[config.mk]
export PLATFORM = ihp-sg13g2
export DESIGN_NAME = bb_mem_arbiter
export DESIGN_NICKNAME = d
export VERILOG_FILES = /design/src/rtl/bb_mem_arbiter_pkg.sv /design/src/rtl/bb_arb_select.sv /design/src/rtl/bb_mem_arbiter.sv
export SDC_FILE = /design/constraint.sdc
export NUM_CORES = 1
export LEC_CHECK = 0
export BUFFER_PORTS_ARGS = -buffer_cell sg13g2_buf_2
export CORE_ASPECT_RATIO = 0.9
export CORE_MARGIN = 18
export CORE_UTILIZATION = 50
export CTS_CLUSTER_DIAMETER = 100
export CTS_CLUSTER_SIZE = 8
export DETAILED_ROUTE_END_ITERATION = 10
export PLACE_DENSITY = 0.89
export RECOVER_POWER = 100
export SETUP_SLACK_MARGIN = 0.05
export SKIP_CTS_REPAIR_TIMING = 1
export SYNTH_ARGS = -nofsm -noshare
export SYNTH_HDL_FRONTEND = slang
export SYNTH_SLANG_ARGS = --single-unit
[constraint.sdc]
create_clock -name clk -period 3.6 [get_ports clk]
set_input_delay 0.36 -clock clk [delete_from_list [all_inputs] [get_ports clk]]
set_output_delay 0.36 -clock clk [all_outputs]
set_load 0.01 [all_outputs]
[src/rtl/bb_mem_arbiter_pkg.sv]
// Shared types and constants for the bb_core SRAM arbiter.
package bb_mem_arbiter_pkg;
   localparam int DATA_WIDTH = 32;

   typedef enum logic [1:0] {
      ARB_IDLE    = 2'd0,
      ARB_ACCESS  = 2'd1,
      ARB_CAPTURE = 2'd2,
      ARB_ACK     = 2'd3
   } arb_state_t;

   // Bit positions within the one-hot {dma, core} grant vector.
   localparam int ARB_OWN_CORE = 0;
   localparam int ARB_OWN_DMA  = 1;
endpackage

[src/rtl/bb_arb_select.sv]
// Fixed core-first priority with a starvation guard that forces dma through
// after STARVE_LIMIT core wins made while dma was waiting.
module bb_arb_select
   import bb_mem_arbiter_pkg::*;
#(
   parameter int STARVE_LIMIT = 4
) (
   input  logic       clk,
   input  logic       rst,
   input  logic       core_req,
   input  logic       dma_req,
   input  logic       decide,
   output logic [1:0] win
);

   logic [3:0] starve_cnt;

   always_comb begin
      win = '0;
      if (decide) begin
         if (dma_req && starve_cnt == 4'(STARVE_LIMIT)) win[ARB_OWN_DMA]  = 1'b1;
         else if (core_req)                             win[ARB_OWN_CORE] = 1'b1;
         else if (dma_req)                              win[ARB_OWN_DMA]  = 1'b1;
      end
   end

   // Counts only decisions where dma was actually left waiting.
   always_ff @(posedge clk or posedge rst) begin
      if (rst) begin
         starve_cnt <= '0;
      end else if (decide) begin
         if (!dma_req || win[ARB_OWN_DMA])
            starve_cnt <= '0;
         else if (win[ARB_OWN_CORE] && starve_cnt != 4'(STARVE_LIMIT))
            starve_cnt <= starve_cnt + 4'd1;
      end
   end

endmodule

[src/rtl/bb_mem_arbiter.sv]
// Serialises core and dma accesses onto one single-port synchronous SRAM
// with programmable wait states.
module bb_mem_arbiter
   import bb_mem_arbiter_pkg::*;
#(
   parameter int DW           = DATA_WIDTH,
   parameter int WAIT_STATES  = 1,
   parameter int STARVE_LIMIT = 4
) (
   input  logic          clk,
   input  logic          rst_n,
   input  logic          i_core_req,
   input  logic          i_core_wen,
   input  logic [DW-1:0] i_core_addr,
   input  logic [DW-1:0] i_core_data,
   output logic          o_core_ack,
   output logic [DW-1:0] o_core_data,
   input  logic          i_dma_req,
   input  logic          i_dma_wen,
   input  logic [DW-1:0] i_dma_addr,
   input  logic [DW-1:0] i_dma_data,
   output logic          o_dma_ack,
   output logic [DW-1:0] o_dma_data,
   output logic          o_sram_cen,
   output logic          o_sram_wen,
   output logic [DW-1:0] o_sram_addr,
   output logic [DW-1:0] o_sram_data,
   input  logic [DW-1:0] i_sram_data,
   output logic [1:0]    o_grant
);

   arb_state_t state;
   logic [2:0] wait_cnt;
   logic       owner_dma;
   logic       wen_q;
   logic [1:0] win;

   bb_arb_select #(.STARVE_LIMIT(STARVE_LIMIT)) u_sel (
      .clk      (clk),
      .rst      (rst_n),
      .core_req (i_core_req),
      .dma_req  (i_dma_req),
      .decide   (state == ARB_IDLE),
      .win      (win)
   );

   always_ff @(posedge clk or posedge rst_n) begin
      if (rst_n) begin
         state       <= ARB_IDLE;
         wait_cnt    <= '0;
         owner_dma   <= 1'b0;
         wen_q       <= 1'b0;
         o_sram_cen  <= 1'b0;
         o_sram_wen  <= 1'b0;
         o_sram_addr <= '0;
         o_sram_data <= '0;
         o_core_ack  <= 1'b0;
         o_dma_ack   <= 1'b0;
         o_core_data <= '0;
         o_dma_data  <= '0;
         o_grant     <= '0;
      end else begin
         case (state)
            ARB_IDLE: begin
               if (|win) begin
                  owner_dma   <= win[ARB_OWN_DMA];
                  o_grant     <= win;
                  wen_q       <= win[ARB_OWN_DMA] ? i_dma_wen  : i_core_wen;
                  o_sram_wen  <= win[ARB_OWN_DMA] ? i_dma_wen  : i_core_wen;
                  o_sram_addr <= win[ARB_OWN_DMA] ? i_dma_addr : i_core_addr;
                  o_sram_data <= win[ARB_OWN_DMA] ? i_dma_data : i_core_data;
                  o_sram_cen  <= 1'b1;
                  wait_cnt    <= 3'(WAIT_STATES);
                  state       <= ARB_ACCESS;
               end
            end
            ARB_ACCESS: begin
               if (wait_cnt == 3'd0) begin
                  o_sram_cen <= 1'b0;
                  o_sram_wen <= 1'b0;
                  state      <= ARB_CAPTURE;
               end else begin
                  wait_cnt <= wait_cnt - 3'd1;
               end
            end
            ARB_CAPTURE: begin
               // SRAM read data is valid in the cycle after the last enable.
               if (!wen_q) begin
                  if (owner_dma) o_dma_data  <= i_sram_data;
                  else           o_core_data <= i_sram_data;
               end
               o_dma_ack  <= owner_dma;
               o_core_ack <= !owner_dma;
               state      <= ARB_ACK;
            end
            ARB_ACK: begin
               o_core_ack <= 1'b0;
               o_dma_ack  <= 1'b0;
               o_grant    <= '0;
               state      <= ARB_IDLE;
            end
            default: state <= ARB_IDLE;
         endcase
      end
   end

endmodule

==> results by group, run 1 <==
Outcome
  – Status: finished with violations
  – Failing checks: fanout limit

Clock network
  – Worst-Skew Late Latency: 0.37 ns
  – Clk sinks: 145
  – Maximum buffer depth of the clock tree: 3
  – CTS HTree Levels: 5
  – Clock transition at path regs: 0.03 ns
  – CTS buffer count: 49
  – Clk root buf: buf_8
  – CTS tree: done

Detailed routing
  – DR WL Metal3: 14800 um
  – Wire per inst: 30.4 um
  – First-iteration detailed-routing DRC count: 387
  – DRT Wirelength: 30400 um
  – Pre-antenna DRT Iters: 4
  – Via count: 6015
  – Metal4 WL: 811 um
  – Post-route ant nets: 0
  – DR vias/cell: 6.00
  – Wire length on Metal2: 14800 um
  – Residual DRC: 0

Timing
  – Peak Freq: 512 MHz
  – Clk_skew: 0.00842 ns
  – Max-fanout violation count: 1
  – Hold Slack: 0.188 ns
  – RSZ-0062 raised after global routing: false
  – Measured slew at the worst slew-check pin: 0.716 ns
  – Final min period: 1.95 ns
  – Max_slew headroom: 71.4%
  – Final hold violation count: 0
  – Final setup TNS: 0 ns
  – Final setup vio count: 0
  – Max-slew violations: 0
  – Final worst-path cycle share: 54.3%

Synth
  – Mapped cell area: 12100 um2
  – Most used DFF post-synth: dfrbpq_1
  – Post-Syn Instances: 604
  – Synth Register Bits: 145
  – Post-synth cell types: 26
  – Yosys warnings: 1
  – Post-synthesis sequential area ratio: 58.8%
  – Synth Area per Inst: 20.0 um2
  – Net count after synthesis: 770

Place
  – Gpl congestion: 0.632
  – PortBufs: 299
  – Final HPWL DP: 24500 um

Die
  – Tapcells: 0
  – Die width: 200 um
  – Die area: 36600 um2
  – Initial Util: 51.5%
  – Core ar.: 23400 um2
  – Die Y: 183 um
  – # IOs: 300
  – Site row count: 38

Final layout
  – Util after Layout: 68.4%
  – Area of the multi-input gates: 4180 um2
  – Area grow syn2layout: 32.8%
  – Ant diodes: 0
  – Fill cells: 1074
  – Storage cell area: 7100 um2
  – NumNets Final: 1155
  – Layout cell share with drive strength beyond 1: 21.4%

Power and ir drop
  – Worst VDD drop: 5540 uV
  – Flop pwr share: 49.4%
  – Comb pwr share: 24.0%
  – P_sw: 1.80 mW
  – Power share of the clock group: 26.7%
  – Power Internal: 5.29 mW
  – Switching part of the total: 25.4%
  – Leak: 590 nW
  – Pwr per Cell Area: 442 nW/um2

Critical path
  – CP top delay family: simple AND/OR/NAND/NOR gates
  – Largest stage delay on the critical path: 0.59 ns
  – Slowest CP cell: nor3_1
  – Most common cell on crit path: buf_1
  – CP Capture Type: register
  – Buf+Inv Stages, Crit Path: 3
  – Crit path kind: reg -> reg
  – Worst Path Max Fanout: 8
  – Critical path arrival: 2.20 ns
  – Critical Path RT: 3.85 ns
  – Critical path cell sequence: buf_1 > nand2b_1 > nor3_1 > buf_1 > buf_1 > mux2_1
  – CP startpoint kind: register

Global routing
  – Largest net degree at the start of global routing: 17
  – Grt total ovfl: 0
  – Initial antenna violation count: 0
  – GRT Overall Usage: 10.9%
  – First-pass GRT wire length: 45700 um
  – Vias in the first global route: 6289

Worst hold path
  – HP Class: in -> reg

Run
  – Max cap viols: 0
[cells by family (layout without fill, tap and decap cells)]
logic type / count (synthesis) / in the layout / synth area share (%)
DFF: 145 / 145 / 58.8
and+or+nand+nor: 316 / 316 / 23.8
buffers and inverters: 63 / 461 / 6.37
muxes: 64 / 64 / 9.62
AOI/OAI and AO/OA: 16 / 16 / 1.37
[per-layer routing]
layer,track usage (%),vias up,share of wire (%)
Metal2,25.2,2770,49
Metal5,0,-,0.079
Metal3,18.9,166,49
Metal4,0.240,3,2.7
Metal1,-,3076,-
[final cells by class]
class,count,area share [%]
clock inverter,15,0.509
timing repair buffer,391,19.6
multi-input combinational,396,26.0
sequential,145,44.3
inverter,6,0.204
clock buffer,49,9.38
[final timing paths]
| kind | start | endpoint | slack [ns] | cells after the start |
|---|---|---|---|---|
| setup / recovery | state[0] | o_core_data[4] | 1.65 | 6 |
| hold / removal | i_dma_addr[6] | o_sram_addr[6] | 0.19 | 3 |
| setup reg to reg | state[0] | o_core_data[4] | 1.65 | 6 |
| hold reg to reg | wait_cnt[2] | wait_cnt[2] | 0.29 | 1 |
| max in group asynchronous | rst_n | o_core_data[7] | 2.31 | 6 |
| min in group asynchronous | rst_n | state[0] | 0.38 | 2 |
[state kept, by name, indices dropped and copies added, names as in the netlist]
| signal | flops |
|---|---|
| o_core_ack | 1 |
| wait_cnt | 3 |
| o_sram_wen | 1 |
| o_grant | 2 |
| wen_q | 1 |
| o_sram_cen | 1 |
| o_core_data | 32 |
| u_sel.starve_cnt | 4 |
| o_dma_ack | 1 |
| o_sram_data | 32 |
| o_sram_addr | 32 |
| o_dma_data | 32 |
| owner_dma | 1 |
| state | 2 |
[layout by cell type, fill, tap and decap left out, types with 4 or more instances in the layout]
cell / count
buf_2: 165
buf_1: 226
a21o_1: 5
inv_1: 21
o21ai_1: 6
or2_1: 5
a21oi_1: 4
nor2_1: 9
buf_8: 33
nand3_1: 138
dfrbpq_1: 145
nor3_1: 8
mux2_1: 64
nand2_1: 72
buf_16: 16
nand2b_1: 9
nand4_1: 67
[tightest hold or removal path: cells and delay by family]
| kind | cells | cell delay, ns |
|---|---|---|
| simple gates | 2 | 0.09 |
| buf+inv | 1 | 0.06 |
[synthesized netlist by cell type, types with 5 or more instances]
cell type / n / area, um2
buf_2: 15 / 136
a21o_1: 5 / 63.5
nor2_1: 8 / 58.1
nand2b_1: 8 / 72.6
nand4_1: 67 / 729
buf_1: 18 / 131
inv_1: 6 / 32.7
dfrbpq_1: 145 / 7100
buf_8: 10 / 236
nor3_1: 6 / 54.4
buf_4: 13 / 189
nand3_1: 138 / 1250
nand2_1: 72 / 523
o21ai_1: 6 / 54.4
or2_1: 5 / 45.4
mux2_1: 64 / 1160
[stage by stage]
step	instance area, um2	setup slack, ns	cells	total power [mW]
after global placement	14700	1.86	938	5.27
after floorplan	12100	0.559	604	4.52
after CTS	16300	1.84	1002	7.26
after detailed placement	14700	1.80	938	5.35
after global routing	16000	1.49	1002	7.40
final	16000	1.65	1002	7.09
[power by group through the flow]
| stage | clock network, mW | registers, mW | logic (mW) |
|---|---|---|---|
| after CTS | 1.90 | 3.51 | 1.84 |
| after floorplan | 0 | 3.61 | 0.916 |
| after detailed placement | 0 | 3.51 | 1.83 |
| after global routing | 1.98 | 3.55 | 1.86 |
| final | 1.89 | 3.50 | 1.70 |
| after global placement | 0 | 3.50 | 1.77 |
Note: power is estimated with default switching activity, not from simulation.
==> run 2, diff against run 1 <==
==> constraint.sdc (replaced) <==
create_clock -name clk -period 1.97 [get_ports clk]
set_input_delay 0.197 -clock clk [delete_from_list [all_inputs] [get_ports clk]]
set_output_delay 0.197 -clock clk [all_outputs]
set_load 0.01 [all_outputs]
==> results by group, run 2 (same netlist as run 1, synthesis figures left out) <==
Final layout
  – NumNets Final: 1168 (+1.1%)
  – Layout cell share with drive strength beyond 1: 21.3% (-0.076 points)
  – Most common cell after layout, fill and taps aside: buf_1
  – Ant diodes: 0 (unchanged)
  – Area grow syn2layout: 33.8%
  – Highest-count cells in the layout ignoring fill and taps: buf_1, buf_2, dfrbpq_1, nand3_1, nand2_1

Timing
  – Max-fanout violation count: 1 (unchanged)
  – RSZ-0062 raised after global routing: false
  – Final worst-path cycle share: 81.5% (+27 points)
  – Measured slew at the worst slew-check pin: 0.554 ns (-0.162 ns)
  – Final setup vio count: 0 (unchanged)
  – Final min period: 1.61 ns (-0.349 ns)
  – Final hold violation count: 0 (unchanged)
  – Max_slew headroom: 77.9% (+6.5 points)
  – Peak Freq: 623 MHz (+22%)
  – Max-slew violations: 0 (unchanged)
  – Clk_skew: 0.00442 ns (-0.00400 ns)
  – Final setup TNS: 0 ns (unchanged)

Global routing
  – Largest net degree at the start of global routing: 17 (unchanged)
  – First-pass GRT wire length: 46700 um (+2.0%)
  – GRT Overall Usage: 11.2% (+0.24 points)
  – Vias in the first global route: 6401 (+1.8%)
  – Grt total ovfl: 0 (unchanged)
  – Initial antenna violation count: 0 (unchanged)

Outcome
  – Failing checks: fanout limit
  – Status: finished with violations

Critical path
  – CP startpoint kind: register
  – Critical path arrival: 1.84 ns (-0.36 ns)
  – Critical Path RT: 2.21 ns (-1.64 ns)
  – CP startpoint: state[1]
  – Slowest CP cell: nor3_1
  – Worst Path Max Fanout: 8 (unchanged)
  – CP Capture Type: register
  – RR Startpoint: state[1]
  – Crit path kind: reg -> reg
  – Critical path cell sequence: nand2b_1 > nor3_1 > buf_1 > mux2_1
  – Largest stage delay on the critical path: 0.48 ns (-0.11 ns)

Power and ir drop
  – Total power: 13.0 mW (+84%)
  – Flop pwr share: 49.2% (-0.2 points)
  – Comb pwr share: 24.2% (+0.2 points)
  – Pwr per Cell Area: 806 nW/um2 (+82%)
  – Leak: 586 nW (-0.68%)
  – Power share of the clock group: 26.6% (about the same)
  – Worst VDD drop: 6460 uV (+16%)
  – Switching part of the total: 25.6% (+0.20 points)
  – P_sw: 3.33 mW (+85%)
  – Power Internal: 9.68 mW (+83%)

Die
  – Die area: 36600 um2 (unchanged)
  – Tapcells: 0 (unchanged)
  – Core ar.: 23400 um2 (unchanged)
  – # IOs: 300 (unchanged)
  – Die Y: 183 um (unchanged)
  – Initial Util: 51.5% (unchanged)
  – Site row count: 38 (unchanged)
  – Die width: 200 um (unchanged)

Place
  – Gpl congestion: 0.634 (+0.40%)
  – Final HPWL DP: 24900 um (+1.4%)
  – PortBufs: 299 (unchanged)

Run
  – Max cap viols: 0 (unchanged)

Detailed routing
  – DR WL Metal3: 15000 um (+1.2%)
  – Via count: 6094 (+1.3%)
  – Wire per inst: 31.2 um (+2.6%)
  – Metal4 WL: 839 um (+3.5%)
  – Pre-antenna DRT Iters: 4 (unchanged)
  – DR vias/cell: 6.00 (about the same)
  – First-iteration detailed-routing DRC count: 305 (-21%)
  – Wire length on Metal2: 15700 um (+6.6%)
  – DRT Wirelength: 31600 um (+3.9%)
  – Post-route ant nets: 0 (unchanged)
  – Residual DRC: 0 (unchanged)

Clock network
  – Maximum buffer depth of the clock tree: 3 (unchanged)
  – CTS HTree Levels: 5 (unchanged)
  – CTS tree: done
  – CTS buffer count: 49 (unchanged)
  – Worst-Skew Late Latency: 0.36 ns (about the same)
  – Clk root buf: buf_8
  – Clk sinks: 145 (unchanged)
  – Clock transition at path regs: 0.02 ns (about the same)

Worst hold path
  – HP Class: in -> reg
  – Hold Crit Start: i_dma_data[28]
## run 2: cell count changes in the layout (fill, tap and decap cells not counted), sizes merged
cell / delta
dlygate4sd3: +1
buf: +12
## run 2: power groups by stage
stage / Clock, mW / Combinational [mW] / Sequential (mW)
2_1_floorplan: 0 / 1.67 / 6.57
3_3_place_gp: 0 / 3.26 / 6.39
3_5_place_dp: 0 / 3.37 / 6.41
4_1_cts: 3.49 / 3.41 / 6.42
5_1_grt: 3.63 / 3.43 / 6.50
6_report: 3.46 / 3.15 / 6.40
## run 2: metal layers
metal / vias to the layer above / part of all wire (%) / track usage (%)
Metal5: - / 0.13 / 0
Metal1: 3099 / - / -
Metal3: 171 / 47 / 19.1
Metal4: 3 / 2.7 / 0
Metal2: 2821 / 50 / 26.3
## run 2: worst paths after layout
kind | end | slack [ns] | cells after the start
max | o_dma_data[14] | 0.36 | 4
min | o_sram_data[28] | 0.03 | 3
max reg2reg | o_dma_data[14] | 0.36 | 4
min reg2reg | o_dma_ack | 0.29 | 2
max in group asynchronous | o_core_data[0] | 1.10 | 5
min in group asynchronous | o_core_ack | 0.33 | 3
## run 2: through the flow
| stage | cell area (um2) | instances | utilization, % | setup WS (ns) | hold WS, ns |
|---|---|---|---|---|---|
| 3_5_place_dp | 14800 | 950 | 63.2 | 0.488 | 0.287 |
| 3_3_place_gp | 14800 | 950 | 63.2 | 0.585 | 0.279 |
| 4_1_cts | 16400 | 1014 | 69.9 | 0.498 | 0.00524 |
| 6_report | 16100 | 1015 | 68.9 | 0.364 | 0.0293 |
| 5_1_grt | 16100 | 1015 | 68.9 | 0.207 | 0.00188 |
| 2_1_floorplan | 12100 | 604 | - | 0.303 | 0.265 |
## run 2: layout make-up
class,instances,area [um2]
fillers,1076,7290
repair buffers,404,3240
clock buffers,49,1500
flip-flops and latches,145,7100
inverters,6,32.7
multi-input cells,396,4180
clock inverters,15,81.6
## run 2: critical path: cells and delay by family, from the launching register on
family / cells / cell delay [ns]
buffers and inverters: 1 / 0.35
flip-flops: 1 / 0.24
multiplexers: 1 / 0.24
AND/OR/NAND/NOR: 2 / 0.65
